<file path="config.mk">
export PLATFORM = ihp-sg13g2
export DESIGN_NAME = multicycle_control_unit
export DESIGN_NICKNAME = d
export VERILOG_FILES = /design/src/rtl/riscv_ctrl_pkg.sv /design/src/rtl/alu_ctrl_decode.sv /design/src/rtl/multicycle_control_unit.sv
export SDC_FILE = /design/constraint.sdc
export NUM_CORES = 1
export LEC_CHECK = 0
export ABC_AREA = 1
export BUFFER_PORTS_ARGS = -buffer_cell sg13g2_buf_2
export CAP_MARGIN = 25
export CELL_PAD_IN_SITES_DETAIL_PLACEMENT = 1
export CELL_PAD_IN_SITES_GLOBAL_PLACEMENT = 1
export CORE_AREA = 22 22 85 88
export DETAILED_ROUTE_END_ITERATION = 16
export DIE_AREA = 0 0 107 110
export MAX_ROUTING_LAYER = Metal4
export PLACE_DENSITY_LB_ADDON = 0.1
export SLEW_MARGIN = 20
export SYNTH_ARGS = -nofsm -noshare
export SYNTH_HDL_FRONTEND = slang
export SYNTH_SLANG_ARGS = --single-unit
</file>
<file path="constraint.sdc">
create_clock -name clkIn -period 1.9 [get_ports clkIn]
set_clock_uncertainty 0.1 [all_clocks]
set_input_delay 0.38 -clock clkIn [delete_from_list [all_inputs] [get_ports clkIn]]
set_output_delay 0.38 -clock clkIn [all_outputs]
set_load 0.005 [all_outputs]
</file>
<file path="src/rtl/riscv_ctrl_pkg.sv">
// Shared definitions for the RV32I multi-cycle control unit.
// Contents: opcode constants, the FSM state encoding (4-bit, IDLE = 0),
// ALU operation encodings, ALU B-operand select encodings and the
// instruction class used by the ALU control decoder.
package riscv_ctrl_pkg;

  localparam logic [6:0] OP_R      = 7'b0110011;
  localparam logic [6:0] OP_IMM    = 7'b0010011;
  localparam logic [6:0] OP_LOAD   = 7'b0000011;
  localparam logic [6:0] OP_STORE  = 7'b0100011;
  localparam logic [6:0] OP_BRANCH = 7'b1100011;

  localparam logic [6:0] F7_BASE = 7'b0000000;
  localparam logic [6:0] F7_ALT  = 7'b0100000;

  localparam logic [2:0] F3_WORD = 3'b010;

  typedef enum logic [3:0] {
    ST_IDLE   = 4'd0,
    ST_FETCH  = 4'd1,
    ST_DECODE = 4'd2,
    ST_EXEC_R = 4'd3,
    ST_EXEC_I = 4'd4,
    ST_ADDR   = 4'd5,
    ST_MEM_RD = 4'd6,
    ST_MEM_WR = 4'd7,
    ST_WB_ALU = 4'd8,
    ST_WB_MEM = 4'd9,
    ST_BRANCH = 4'd10,
    ST_TRAP   = 4'd11
  } state_t;

  typedef enum logic [3:0] {
    ALU_ADD  = 4'd0,
    ALU_SUB  = 4'd1,
    ALU_AND  = 4'd2,
    ALU_OR   = 4'd3,
    ALU_XOR  = 4'd4,
    ALU_SLL  = 4'd5,
    ALU_SRL  = 4'd6,
    ALU_SRA  = 4'd7,
    ALU_SLT  = 4'd8,
    ALU_SLTU = 4'd9
  } alu_ctrl_t;

  typedef enum logic [1:0] {
    SRCB_RS2   = 2'd0,
    SRCB_IMM_I = 2'd1,
    SRCB_IMM_S = 2'd2
  } alu_src_b_t;

  typedef enum logic [1:0] {
    CLS_R      = 2'd0,
    CLS_IMM    = 2'd1,
    CLS_MEM    = 2'd2,
    CLS_BRANCH = 2'd3
  } op_class_t;

  // Operation selected by funct3 alone (funct7 = 0000000 flavour).
  function automatic alu_ctrl_t base_alu_op(input logic [2:0] funct3);
    case (funct3)
      3'b000:  return ALU_ADD;
      3'b001:  return ALU_SLL;
      3'b010:  return ALU_SLT;
      3'b011:  return ALU_SLTU;
      3'b100:  return ALU_XOR;
      3'b101:  return ALU_SRL;
      3'b110:  return ALU_OR;
      default: return ALU_AND;
    endcase
  endfunction

endpackage

</file>
<file path="src/rtl/alu_ctrl_decode.sv">
// Combinational ALU control decoder.
// Ports:
//   op_class  in   instruction class (R, IMM, MEM, BRANCH)
//   funct3    in   funct3 field of the IR
//   funct7    in   funct7 field of the IR
//   alu_ctrl  out  ALU operation
//   legal     out  encoding is supported for this class
module alu_ctrl_decode
  import riscv_ctrl_pkg::*;
(
  input  op_class_t   op_class,
  input  logic [2:0]  funct3,
  input  logic [6:0]  funct7,
  output alu_ctrl_t   alu_ctrl,
  output logic        legal
);

  always_comb begin
    alu_ctrl = ALU_ADD;
    legal    = 1'b0;
    case (op_class)
      CLS_R: begin
        alu_ctrl = base_alu_op(funct3);
        if (funct7 == F7_BASE) begin
          legal = 1'b1;
        end else if (funct7 == F7_ALT && (funct3 == 3'b000 || funct3 == 3'b101)) begin
          legal    = 1'b1;
          alu_ctrl = (funct3 == 3'b000) ? ALU_SUB : ALU_SRA;
        end
      end
      CLS_IMM: begin
        alu_ctrl = base_alu_op(funct3);
        case (funct3)
          3'b001: legal = (funct7 == F7_BASE);
          3'b101: begin
            legal = (funct7 == F7_BASE) || (funct7 == F7_ALT);
            if (funct7 == F7_ALT) alu_ctrl = ALU_SRA;
          end
          default: legal = 1'b1;
        endcase
      end
      CLS_MEM: begin
        alu_ctrl = ALU_ADD;
        legal    = (funct3 == F3_WORD);
      end
      CLS_BRANCH: begin
        // only BEQ (000) and BNE (001) are supported
        alu_ctrl = ALU_SUB;
        legal    = (funct3[2:1] == 2'b00);
      end
      default: ;
    endcase
  end

endmodule

</file>
<file path="src/rtl/multicycle_control_unit.sv">
// Multi-cycle control FSM for the RV32I subset (R, OP-IMM, LW, SW, BEQ, BNE).
// Ports:
//   clkIn, resetNIn            clock, async active-low reset
//   runIn                      fetch enable, checked at instruction boundaries
//   opcodeIn/funct3In/funct7In current IR fields
//   zeroInFlag                 ALU result == 0
//   memReadyIn                 memory handshake completion
//   memReqOut/memWriteOut      memory request / write qualifier
//   irWriteOut, pcWriteOut, pcBranchOut, regWriteOut, memToRegOut
//   aluSrcBOut, aluCtrlOut     datapath controls
//   retireOut                  instruction-complete pulse
//   illegalOut                 sticky unsupported-encoding flag
//   stateOut                   state encoding for debug
//
// state   | meaning
// IDLE    | parked, waiting for runIn
// FETCH   | instruction read; IR/PC written on memReadyIn
// DECODE  | dispatch on opcode
// EXEC_R  | register-register ALU op
// EXEC_I  | register-immediate ALU op
// ADDR    | load/store address computation
// MEM_RD  | load data read
// MEM_WR  | store data write, retires on memReadyIn
// WB_ALU  | write ALU result to rd, retire
// WB_MEM  | write load data to rd, retire
// BRANCH  | compare and conditionally redirect PC, retire
// TRAP    | unsupported encoding, absorbing until reset
module multicycle_control_unit
  import riscv_ctrl_pkg::*;
(
  input  logic       clkIn,
  input  logic       resetNIn,
  input  logic       runIn,
  input  logic [6:0] opcodeIn,
  input  logic [2:0] funct3In,
  input  logic [6:0] funct7In,
  input  logic       zeroInFlag,
  input  logic       memReadyIn,
  output logic       memReqOut,
  output logic       memWriteOut,
  output logic       irWriteOut,
  output logic       pcWriteOut,
  output logic       pcBranchOut,
  output logic       regWriteOut,
  output logic       memToRegOut,
  output logic [1:0] aluSrcBOut,
  output logic [3:0] aluCtrlOut,
  output logic       retireOut,
  output logic       illegalOut,
  output logic [3:0] stateOut
);

  state_t    state_q;
  state_t    state_d;
  state_t    boundary;
  logic      illegal_q;
  op_class_t op_class;
  alu_ctrl_t dec_alu;
  logic      dec_legal;
  logic      is_load;

  always_comb begin
    case (state_q)
      ST_EXEC_I: op_class = CLS_IMM;
      ST_ADDR:   op_class = CLS_MEM;
      ST_BRANCH: op_class = CLS_BRANCH;
      default:   op_class = CLS_R;
    endcase
  end

  alu_ctrl_decode u_alu_ctrl_decode (
    .op_class (op_class),
    .funct3   (funct3In),
    .funct7   (funct7In),
    .alu_ctrl (dec_alu),
    .legal    (dec_legal)
  );

  assign is_load  = (opcodeIn == OP_LOAD);
  assign boundary = runIn ? ST_FETCH : ST_IDLE;

  always_ff @(posedge clkIn or negedge resetNIn) begin
    if (!resetNIn) begin
      state_q   <= ST_IDLE;
      illegal_q <= 1'b0;
    end else begin
      state_q <= state_d;
      if (state_d == ST_TRAP) illegal_q <= 1'b1;
    end
  end

  always_comb begin
    state_d     = state_q;
    memReqOut   = 1'b0;
    memWriteOut = 1'b0;
    irWriteOut  = 1'b0;
    pcWriteOut  = 1'b0;
    pcBranchOut = 1'b0;
    regWriteOut = 1'b0;
    memToRegOut = 1'b0;
    aluSrcBOut  = SRCB_RS2;
    aluCtrlOut  = ALU_ADD;
    retireOut   = 1'b0;
    case (state_q)
      ST_IDLE: if (runIn) state_d = ST_FETCH;
      ST_FETCH: begin
        memReqOut = 1'b1;
        if (memReadyIn) begin
          irWriteOut = 1'b1;
          pcWriteOut = 1'b1;
          state_d    = ST_DECODE;
        end
      end
      ST_DECODE: begin
        case (opcodeIn)
          OP_R:               state_d = ST_EXEC_R;
          OP_IMM:             state_d = ST_EXEC_I;
          OP_LOAD, OP_STORE:  state_d = ST_ADDR;
          OP_BRANCH:          state_d = ST_BRANCH;
          default:            state_d = ST_TRAP;
        endcase
      end
      ST_EXEC_R: begin
        aluSrcBOut = SRCB_RS2;
        aluCtrlOut = dec_alu;
        state_d    = dec_legal ? ST_WB_ALU : ST_TRAP;
      end
      ST_EXEC_I: begin
        aluSrcBOut = SRCB_IMM_I;
        aluCtrlOut = dec_alu;
        state_d    = dec_legal ? ST_WB_ALU : ST_TRAP;
      end
      ST_ADDR: begin
        aluSrcBOut = is_load ? SRCB_IMM_I : SRCB_IMM_S;
        aluCtrlOut = dec_alu;
        if (!dec_legal) state_d = ST_TRAP;
        else            state_d = is_load ? ST_MEM_RD : ST_MEM_WR;
      end
      ST_MEM_RD: begin
        memReqOut = 1'b1;
        if (memReadyIn) state_d = ST_WB_MEM;
      end
      ST_MEM_WR: begin
        memReqOut   = 1'b1;
        memWriteOut = 1'b1;
        if (memReadyIn) begin
          retireOut = 1'b1;
          state_d   = boundary;
        end
      end
      ST_WB_ALU: begin
        regWriteOut = 1'b1;
        retireOut   = 1'b1;
        state_d     = boundary;
      end
      ST_WB_MEM: begin
        regWriteOut = 1'b1;
        memToRegOut = 1'b1;
        retireOut   = 1'b1;
        state_d     = boundary;
      end
      ST_BRANCH: begin
        aluSrcBOut = SRCB_RS2;
        aluCtrlOut = dec_alu;
        if (dec_legal) begin
          // funct3[0] distinguishes BNE from BEQ
          pcBranchOut = funct3In[0] ? !zeroInFlag : zeroInFlag;
          retireOut   = 1'b1;
          state_d     = boundary;
        end else begin
          state_d = ST_TRAP;
        end
      end
      ST_TRAP: state_d = ST_TRAP;
      default: state_d = ST_IDLE;
    endcase
  end

  assign illegalOut = illegal_q;
  assign stateOut   = state_q;

endmodule
</file>
==> impl_metrics.tcl, run 1 <==
set metrics [dict create \
    rows 17 \
    ioPinCount 41 \
    grt_usage_pct 6.25 \
    wire_per_inst_microns 21.7 \
    vias_per_cell 5.16 \
    period_share_pct 89.6 \
    taps 0 \
    clockRootBuffer "buf_2" \
    hold_path.startpoint "illegalOut" \
    layout_commonest_cell "buf_2" \
    area.growth.synth_to_final_pct 30.3 \
    p_total_uw 647 \
    fin_hold_ws_ns 0.180 \
    start_kind "flop" \
    synth_comb_area_leader "simple AND/OR/NAND/NOR gates" \
    critical-path-max-stage-delay_ns 0.27 \
    vias 882 \
    numPortBuffers 40 \
    cts_max_level 1 \
    maxCapViolCount 0 \
    clkSinkCount 5 \
    yosysUniqueCellTypes 22 \
    worst_r2r_path_depth 9 \
    nNetsFinal 194 \
    combPwrFrac_pct 57.0 \
    coreArea_sq_um 4040 \
    initial_core_util_pct 31.7 \
    clock_path_buffers 2 \
    pwr-share-clk_pct 9.0 \
    final_layout_size_suffix_gt1_share_pct 36.8 \
    crit_path_top_delay_cell "dfrbpq_1" \
    cts_buffers 3 \
    cts_setup_buffers 0 \
    dpl.hpwl_microns 3320 \
    p_int_uw 374 \
    die_w_microns 107 \
    r2r_start "stateOut[1]" \
    gr-total-overflow 0 \
    syn-cell-area_sq_um 1280 \
    timing.reg2reg.setup_slack_ns 0.49 \
    final_hold_viol_count 0 \
    muxShareOfSynthArea_pct 0 \
    ir_drop_uv 3980 \
    cts-hold-fix-buffers 0 \
    cts_tree "built" \
    top_layer "Metal3" \
    grt_pass1_wl_microns 5860 \
    wl_metal2_microns 2180 \
    worst_pin_slew_ns 0.274 \
    required_ns 1.42 \
    cp_cell_sequence "nand2_2, nor2_2, inv_2, nor3_2, nor2_1, nand2_2, nor2_2, nor4_1, buf_2" \
    synth.yosys.seq_area_share_pct 19.1 \
    max_slew_margin_pct 89.1 \
    gp_congestion 0.659 \
    dieArea_sq_um 11800 \
    cp_num_buf_inv 2 \
    diodes 0 \
    post-route-min-period_ns 1.70 \
    hold_end "illegalOut" \
    avgSynthCellArea_sq_um 10.0 \
    wl_metal4_microns 0 \
    end_kind "primary output" \
    grt_pass1_vias 954 \
    routed-wl-metal3_microns 1530 \
    r2r_end "illegalOut" \
    min_path_cells 2 \
    drv_fanout 0 \
    worstPathArrival_ns 1.22 \
    drv_slew 0 \
    instances_no_fill 171 \
    antenna_left 0 \
    routed_wl_microns 3720 \
    cts_resized 0 \
    most-common-layout-cells "43 x buf_2, 27 x nand2_1, 20 x inv_1, 18 x nor2_1, 9 x nor3_1" \
    status "complete, no violations" \
    p_switching_uw 273 \
    setup_violations 0 \
    dr.pass1.iters 4 \
    critical-path-top-delay-family "simple AND/OR/NAND/NOR gates" \
    seqPwrFrac_pct 34.0 \
    synth_compound_gate_area_share_pct 14.6 \
    p_leak_nw 133 \
    cp_max_fo 7 \
    worstSkewPairLatency_ns 0.14 \
    post-place-cells 167 \
    synth_nets 150 \
    route.detailed.drc 0 \
    grt_max_degree 8 \
    clk_pin_slew_worst_paths_ns 0.04 \
    first_iter_violations 34 \
    fmax_ghz 0.587 \
    switching_share_pct 42.1 \
    antenna_found_initial 0 \
    rsz0062_at_grt "no" \
    yosysWarnings 1 \
    ys_seq_elements 5 \
    fp.dieH_microns 110 \
    synth_xor_area_share_pct 1.13 \
    timing.setup.tns_ns 0 \
    cellPowerDensity_nw_per_um2 387 \
    syn-instance-count 128 \
    yosys.area_share.simple_pct 53.5 \
    critPathKind "flop to primary output" \
    min-delay-path-class "flop to flop" \
]
[area by class of cell]
class	count	area, sq um
clock inverters	1	5.44
flip-flops and latches	5	245
inverters	23	143
multi-input cells	99	887
repair buffers	40	363
fillers	357	2370
clock buffers	3	27.2
[registers in the layout, summed over array words and instances, names as in the netlist]
signal      count
illegalOut      1
stateOut        4
[logic make-up after synthesis]
logic type | after synthesis
AOI/OAI and AO/OA | 19
and+or+nand+nor | 79
DFF | 5
xor gates and xnor gates | 1
buffers and inverters | 24
[worst max-delay path by stage]
stage / slack, ns / endpoint / cells past startpoint / from
finish: 0.20 / pcBranchOut / 9 / stateOut[1]
global route: 0.07 / pcBranchOut / 9 / stateOut[1]
CTS: 0.19 / pcBranchOut / 9 / stateOut[1]
detailed placement: 0.21 / pcBranchOut / 11 / funct7In[4]
global placement: 0.23 / pcBranchOut / 11 / funct7In[4]
floorplan: 0.47 / pcBranchOut / 7 / funct7In[4]
[metrics by stage]
stage                     utilization, %  setup slack (ns)  cell area [sq um]
after floorplan                        -             0.466               1280
after global placement              40.5             0.232               1640
after detailed placement            40.5             0.207               1640
after CTS                           41.4             0.186               1670
after global routing                41.4            0.0684               1670
final                               41.4             0.197               1670
[power groups by stage]
stage | logic, mW | clock network (mW) | registers [mW]
finish | 0.369 | 0.0581 | 0.220
global route | 0.427 | 0.0643 | 0.223
CTS | 0.377 | 0.0583 | 0.220
detailed placement | 0.375 | 0 | 0.221
global placement | 0.371 | 0 | 0.220
floorplan | 0.226 | 0 | 0.216
[synth_stat cells]
cell,count,area share (%)
nand2_1,27,15
inv_1,19,8.1
nor2_1,18,10
nor3_1,9,6.4
a21oi_1,8,5.7
nand2_2,7,5.9
o21ai_1,7,5.0
dfrbpq_1,5,19
nor2_2,5,4.2
inv_4,3,2.5
nand2b_1,3,2.1
nor2b_1,3,2.1
nor4_1,3,2.5
a21oi_2,2,2.3
a22oi_1,2,1.7
buf_1,1,0.57
inv_2,1,0.57
nand3_1,1,0.71
nand3b_1,1,0.99
nor3_2,1,1.3
nor4_2,1,1.7
xor2_1,1,1.1
[per-layer routing]
metal	vias to the layer above	track usage [%]
Metal2	388	12.2
Metal3	0	6.46
Metal5	-	-
Metal4	0	0
Metal1	494	-
[tightest hold or removal path: stages, from the launching register on]
cell and delay [ns]:
dfrbpq_1 0.18, inv_1 0.03, nand2_1 0.04
No activity file was read; power rests on OpenSTA's default activity.
==> run 2: changes to the inputs <==
--- a/config.mk
+++ b/config.mk
@@ -10,9 +10,9 @@
 export CAP_MARGIN = 25
 export CELL_PAD_IN_SITES_DETAIL_PLACEMENT = 1
 export CELL_PAD_IN_SITES_GLOBAL_PLACEMENT = 1
-export CORE_AREA = 22 22 85 88
+export CORE_MARGIN = 22
+export CORE_UTILIZATION = 29
 export DETAILED_ROUTE_END_ITERATION = 16
-export DIE_AREA = 0 0 107 110
 export MAX_ROUTING_LAYER = Metal4
 export PLACE_DENSITY_LB_ADDON = 0.1
 export SLEW_MARGIN = 20
==> constraint.sdc (replaced) <==
create_clock -name clkIn -period 1.5 [get_ports clkIn]
set_clock_uncertainty 0.1 [all_clocks]
set_input_delay 0.3 -clock clkIn [delete_from_list [all_inputs] [get_ports clkIn]]
set_output_delay 0.3 -clock clkIn [all_outputs]
set_load 0.005 [all_outputs]
==> run 2 against run 1 <==
Worst setup slack worse by 0.18 ns. Core utilization up 1.6 points. Critical path depth unchanged. Wire length up 8.2%. Total power up 33%. Sequential share of layout area down 0.95 points. Largest cell class unchanged.
==> impl_metrics.tcl, run 2 (same netlist as run 1, synthesis figures left out) <==
set metrics [dict create \
    status "complete, no violations" \
    n_fill_cell 360 \
    cellPowerDensity_nw_per_um2 473 \
    ir_drop_uv 3500 \
    worstSkewPairLatency_ns 0.14 \
    cts-hold-fix-buffers 0 \
    diodes 0 \
    setup_violations 0 \
    die_w_microns 111 \
    critPathKind "flop to primary output" \
    area.growth.synth_to_final_pct 42.4 \
    final_layout_size_suffix_gt1_share_pct 40.2 \
    vias_per_cell 5.16 \
    clock_path_buffers 2 \
    most-common-layout-cells "45 x buf_2, 26 x nand2_1, 20 x inv_1, 18 x nor2_1, 11 x buf_1" \
    worstPathArrival_ns 1.09 \
    grt_usage_pct 6.23 \
    worst_r2r_path_depth 14 \
    required_ns 1.10 \
    layout_commonest_cell "buf_2" \
    routed_wl_microns 4020 \
    timing.setup.tns_ns 0 \
    period_share_pct 99.2 \
    timing.reg2reg.setup_slack_ns 0.12 \
    clockRootBuffer "buf_2" \
    first_iter_violations 36 \
    rows 17 \
    drv_fanout 0 \
    fp.dieH_microns 111 \
    grt_pass1_vias 991 \
    clk_pin_slew_worst_paths_ns 0.04 \
    setup_ws_ns 0.0124 \
    ioPinCount 41 \
    cts_tree "built" \
    cp_max_fo 5 \
    gr-total-overflow 0 \
    grt_pass1_wl_microns 6090 \
    antenna_found_initial 0 \
    drv_slew 0 \
    crit_end "pcBranchOut" \
    min-delay-path-class "flop to flop" \
    r2r_end "illegalOut" \
    fmax_ghz 0.672 \
    dp_slack_ns -0.0170 \
    cp-startpoint "stateOut[3]" \
    numPortBuffers 40 \
    dpl.hpwl_microns 3530 \
    r2r_start "stateOut[3]" \
    p_leak_nw 139 \
    max_slew_margin_pct 92.6 \
    wire_per_inst_microns 21.8 \
    grt_max_degree 8 \
    taps 0 \
    rsz0062_at_grt "yes" \
    post-route-min-period_ns 1.49 \
    dieArea_sq_um 12200 \
    nNetsFinal 207 \
    initial_core_util_pct 30.1 \
    worst_pin_slew_ns 0.186 \
    antenna_left 0 \
    maxCapViolCount 0 \
    coreArea_sq_um 4260 \
    gp_congestion 0.653 \
    start_kind "flop" \
    end_kind "primary output" \
    vias 949 \
    cts_buffers 3 \
    dr.pass1.iters 4 \
    p_total_uw 864 \
    final_hold_viol_count 0 \
    route.detailed.drc 0 \
    cts_max_level 1 \
    clkSinkCount 5 \
    largest_reg_flops 4 \
]
==> run 2: layer usage <==
layer / part of all wire (%) / routed length [microns] / vias up / global-route usage [%]
Metal3: 40 / 1620 / 12 / 6.43
Metal5: 0 / 0 / - / -
Metal1: - / - / 517 / -
Metal2: 58 / 2340 / 420 / 12.2
Metal4: 1.3 / 52 / 0 / 0
==> run 2: through the flow <==
step	util [%]	area (sq um)	std cells	hold WS [ns]
2_1_floorplan	-	1280	128	0.170
5_1_grt	42.9	1830	184	0.261
3_5_place_dp	39.0	1660	170	0.220
4_1_cts	40.3	1720	175	0.235
6_report	42.9	1830	184	0.222
3_3_place_gp	39.0	1660	170	0.173
==> run 2: repair_timing <==
action,CTS,global route
setup endpoints to repair,5,6
pin swaps,1,5
setup buffers,1,9
resized for setup,4,7
==> run 2: power by group <==
group	switching (mW)	internal (mW)	total, mW
clock network	0.0340	0.0412	0.0754
logic	0.295	0.215	0.510
registers	0.0337	0.244	0.278
==> run 2: critical path: stages, from the launching register on <==
cell and delay (ns):
dfrbpq_1 0.22, nand2_2 0.09, nor2_2 0.12, inv_4 0.06, nor3_2 0.11, nor2_1 0.06, nand2_2 0.05, nor2_2 0.04
nor4_2 0.09, buf_2 0.11
==> run 2: how the worst min path moves through the flow <==
stage / startpoint / to / slack, ns / cells past startpoint
finish: illegalOut / illegalOut / 0.22 / 2
CTS: illegalOut / illegalOut / 0.23 / 2
global placement: illegalOut / illegalOut / 0.17 / 2
global route: illegalOut / illegalOut / 0.26 / 2
floorplan: illegalOut / illegalOut / 0.17 / 2
detailed placement: illegalOut / illegalOut / 0.22 / 2
==> run 2: cell type report <==
class | count | area, sq um | share of cell area (%)
clock buffers | 3 | 27.2 | 1.49
clock inverters | 1 | 5.44 | 0.298
inverters | 23 | 147 | 8.04
multi-input cells | 99 | 936 | 51.2
flip-flops and latches | 5 | 250 | 13.7
repair buffers | 53 | 461 | 25.2
==> run 3: changes to the inputs <==
--- a/config.mk
+++ b/config.mk
@@ -15,6 +15,7 @@
 export DETAILED_ROUTE_END_ITERATION = 16
 export MAX_ROUTING_LAYER = Metal4
 export PLACE_DENSITY_LB_ADDON = 0.1
+export SETUP_SLACK_MARGIN = 0.2
 export SLEW_MARGIN = 20
 export SYNTH_ARGS = -nofsm -noshare
 export SYNTH_HDL_FRONTEND = slang
==> run 3 against run 2 <==
Total power grew 23%. Global-route usage grew 1.1 points. Cell area grew 32%. Sequential power grew 1%. Largest cell class unchanged. Highest routed layer unchanged.
==> impl_metrics.tcl, run 3 (same netlist as run 1, synthesis figures left out) <==
set metrics [dict create \
    layout_commonest_cell "buf_2" \
    rsz0062_at_grt "yes" \
    rows 17 \
    clockRootBuffer "buf_2" \
    fp.dieH_microns 111 \
    worstPathArrival_ns 1.06 \
    routed_wl_microns 5000 \
    hold_path.startpoint "illegalOut" \
    ir_drop_uv 5730 \
    cellPowerDensity_nw_per_um2 442 \
    grt_max_degree 8 \
    design_area_sq_um 2400 \
    wire_per_inst_microns 23.7 \
    most-common-layout-cells "38 x buf_2, 33 x buf_1, 21 x nand2_2, 16 x inv_1, 15 x nor2_2" \
    cp_cell_sequence "buf_2, inv_1, nand2_1, nor2b_1, nand2_2, a21oi_2, nor2_2, nor4_2, buf_2" \
    final_layout_size_suffix_gt1_share_pct 52.6 \
    coreArea_sq_um 4260 \
    seq_area_sq_um 252 \
    diodes 0 \
    cts_max_level 1 \
    critical-path-max-stage-delay_ns 0.11 \
    cpMostUsedCell "buf_2" \
    numPortBuffers 40 \
    crit_path_top_delay_cell "buf_2" \
    dpl.hpwl_microns 3530 \
    wl_metal4_microns 36 \
    min-delay-path-class "flop to flop" \
    dieArea_sq_um 12200 \
    r2r_start "stateOut[1]" \
    wl_metal2_microns 3190 \
    clock_path_buffers 2 \
    critical-path-top-delay-family "simple AND/OR/NAND/NOR gates" \
    post-route-min-period_ns 1.46 \
    period_share_pct 97.7 \
    multi_input_area_sq_um 1040 \
    cp_max_fo 3 \
    antenna_left 0 \
    largest_reg_flops 4 \
    end_kind "primary output" \
    drv_fanout 0 \
    antenna_found_initial 0 \
    worstSkewPairLatency_ns 0.14 \
    gp_congestion 0.653 \
    place_area_sq_um 1660 \
    cts-hold-fix-buffers 0 \
    drv_slew 0 \
    initial_core_util_pct 30.1 \
    critPathKind "input port to primary output" \
    area.growth.synth_to_final_pct 87.4 \
    final_hold_viol_count 0 \
    first_iter_violations 67 \
    max_slew_margin_pct 92.4 \
    grt_pass1_vias 1092 \
    die_w_microns 111 \
    cp_num_buf_inv 3 \
    clkSinkCount 5 \
    grt_pass1_wl_microns 7060 \
    vias 1073 \
    fmax_ghz 0.683 \
    vias_per_cell 5.09 \
    utilization_pct 56.5 \
    maxCapViolCount 0 \
    grt_usage_pct 7.28 \
    gr-total-overflow 0 \
    n_fill_cell 342 \
    cp-startpoint "funct3In[1]" \
    cts_buffers 3 \
    worst_pin_slew_ns 0.191 \
    taps 0 \
    routed-wl-metal3_microns 1780 \
    p_leak_nw 110 \
    dr.pass1.iters 4 \
    required_ns 1.10 \
    clk_pin_slew_worst_paths_ns 0.04 \
    setup_violations 0 \
    route.detailed.drc 0 \
    nNetsFinal 234 \
    p_total_mw 1.06 \
    ioPinCount 41 \
    cts_tree "built" \
    start_kind "input port" \
    status "complete, no violations" \
]
## run 3: changes by cell type in the layout (fill, tap and decap cells not counted), moves of 4 or more
cell and delta:
nand2_1 -13, buf_8 +8, buf_2 -7, buf_1 +22
nor2_2 +10, nor2_1 -10, nand2_2 +13, inv_1 -4
buf_16 +4, inv_2 +4
## run 3: final timing paths
path                               endpoint  slack [ns]  cells after the start
worst max-delay path            pcBranchOut        0.04                      9
worst min-delay path             illegalOut        0.23                      2
worst max register to register   illegalOut        0.12                     15
worst min register to register   illegalOut        0.23                      2
max in group asynchronous       stateOut[0]        1.00                      1
min in group asynchronous       stateOut[2]        0.27                      1
## run 3: metal layers
| metal | track usage (%) | vias up | share of wire, % |
|---|---|---|---|
| Metal1 | - | 576 | - |
| Metal5 | - | - | 0 |
| Metal3 | 7.08 | 10 | 36 |
| Metal4 | 0 | 0 | 0.72 |
| Metal2 | 14.8 | 487 | 64 |
## run 3: layout make-up
type | instances | share of cell area [%]
Timing Repair Buffer | 80 | 38.6
Sequential cell | 5 | 10.5
Clock inverter | 1 | 0.226
Clock buffer | 3 | 1.13
Inverter | 23 | 6.42
Multi-Input combinational cell | 99 | 43.2
## run 3: what timing repair did
item / CTS / global route
setup buffers: 19 / 18
pin swaps: 23 / 18
setup endpoints to repair: 11 / 15
hold endpoints to repair: 0 / 0
resized for setup: 39 / 27
## run 3: worst reg2reg max path: cells and delay by family (launching register included)
family | cells | stage delay [ns]
buffers and inverters | 4 | 0.31
DFF | 1 | 0.21
and+or+nand+nor | 11 | 0.65
## run 3: power breakdown
part	total (mW)	internal, mW	switching (mW)
logic	0.703	0.330	0.373
registers	0.282	0.246	0.0351
clock network	0.0771	0.0413	0.0358
## run 3: per-stage QoR
stage / setup TNS (ns) / instances / setup WS, ns / hold slack (ns)
after floorplan: 0 / 128 / 0.226 / 0.170
after global placement: 0 / 170 / 0.0368 / 0.173
after detailed placement: -0.0192 / 170 / -0.0170 / 0.220
after CTS: 0 / 193 / 0.0679 / 0.235
after global routing: -0.0760 / 211 / -0.0562 / 0.254
final: 0 / 211 / 0.0352 / 0.230
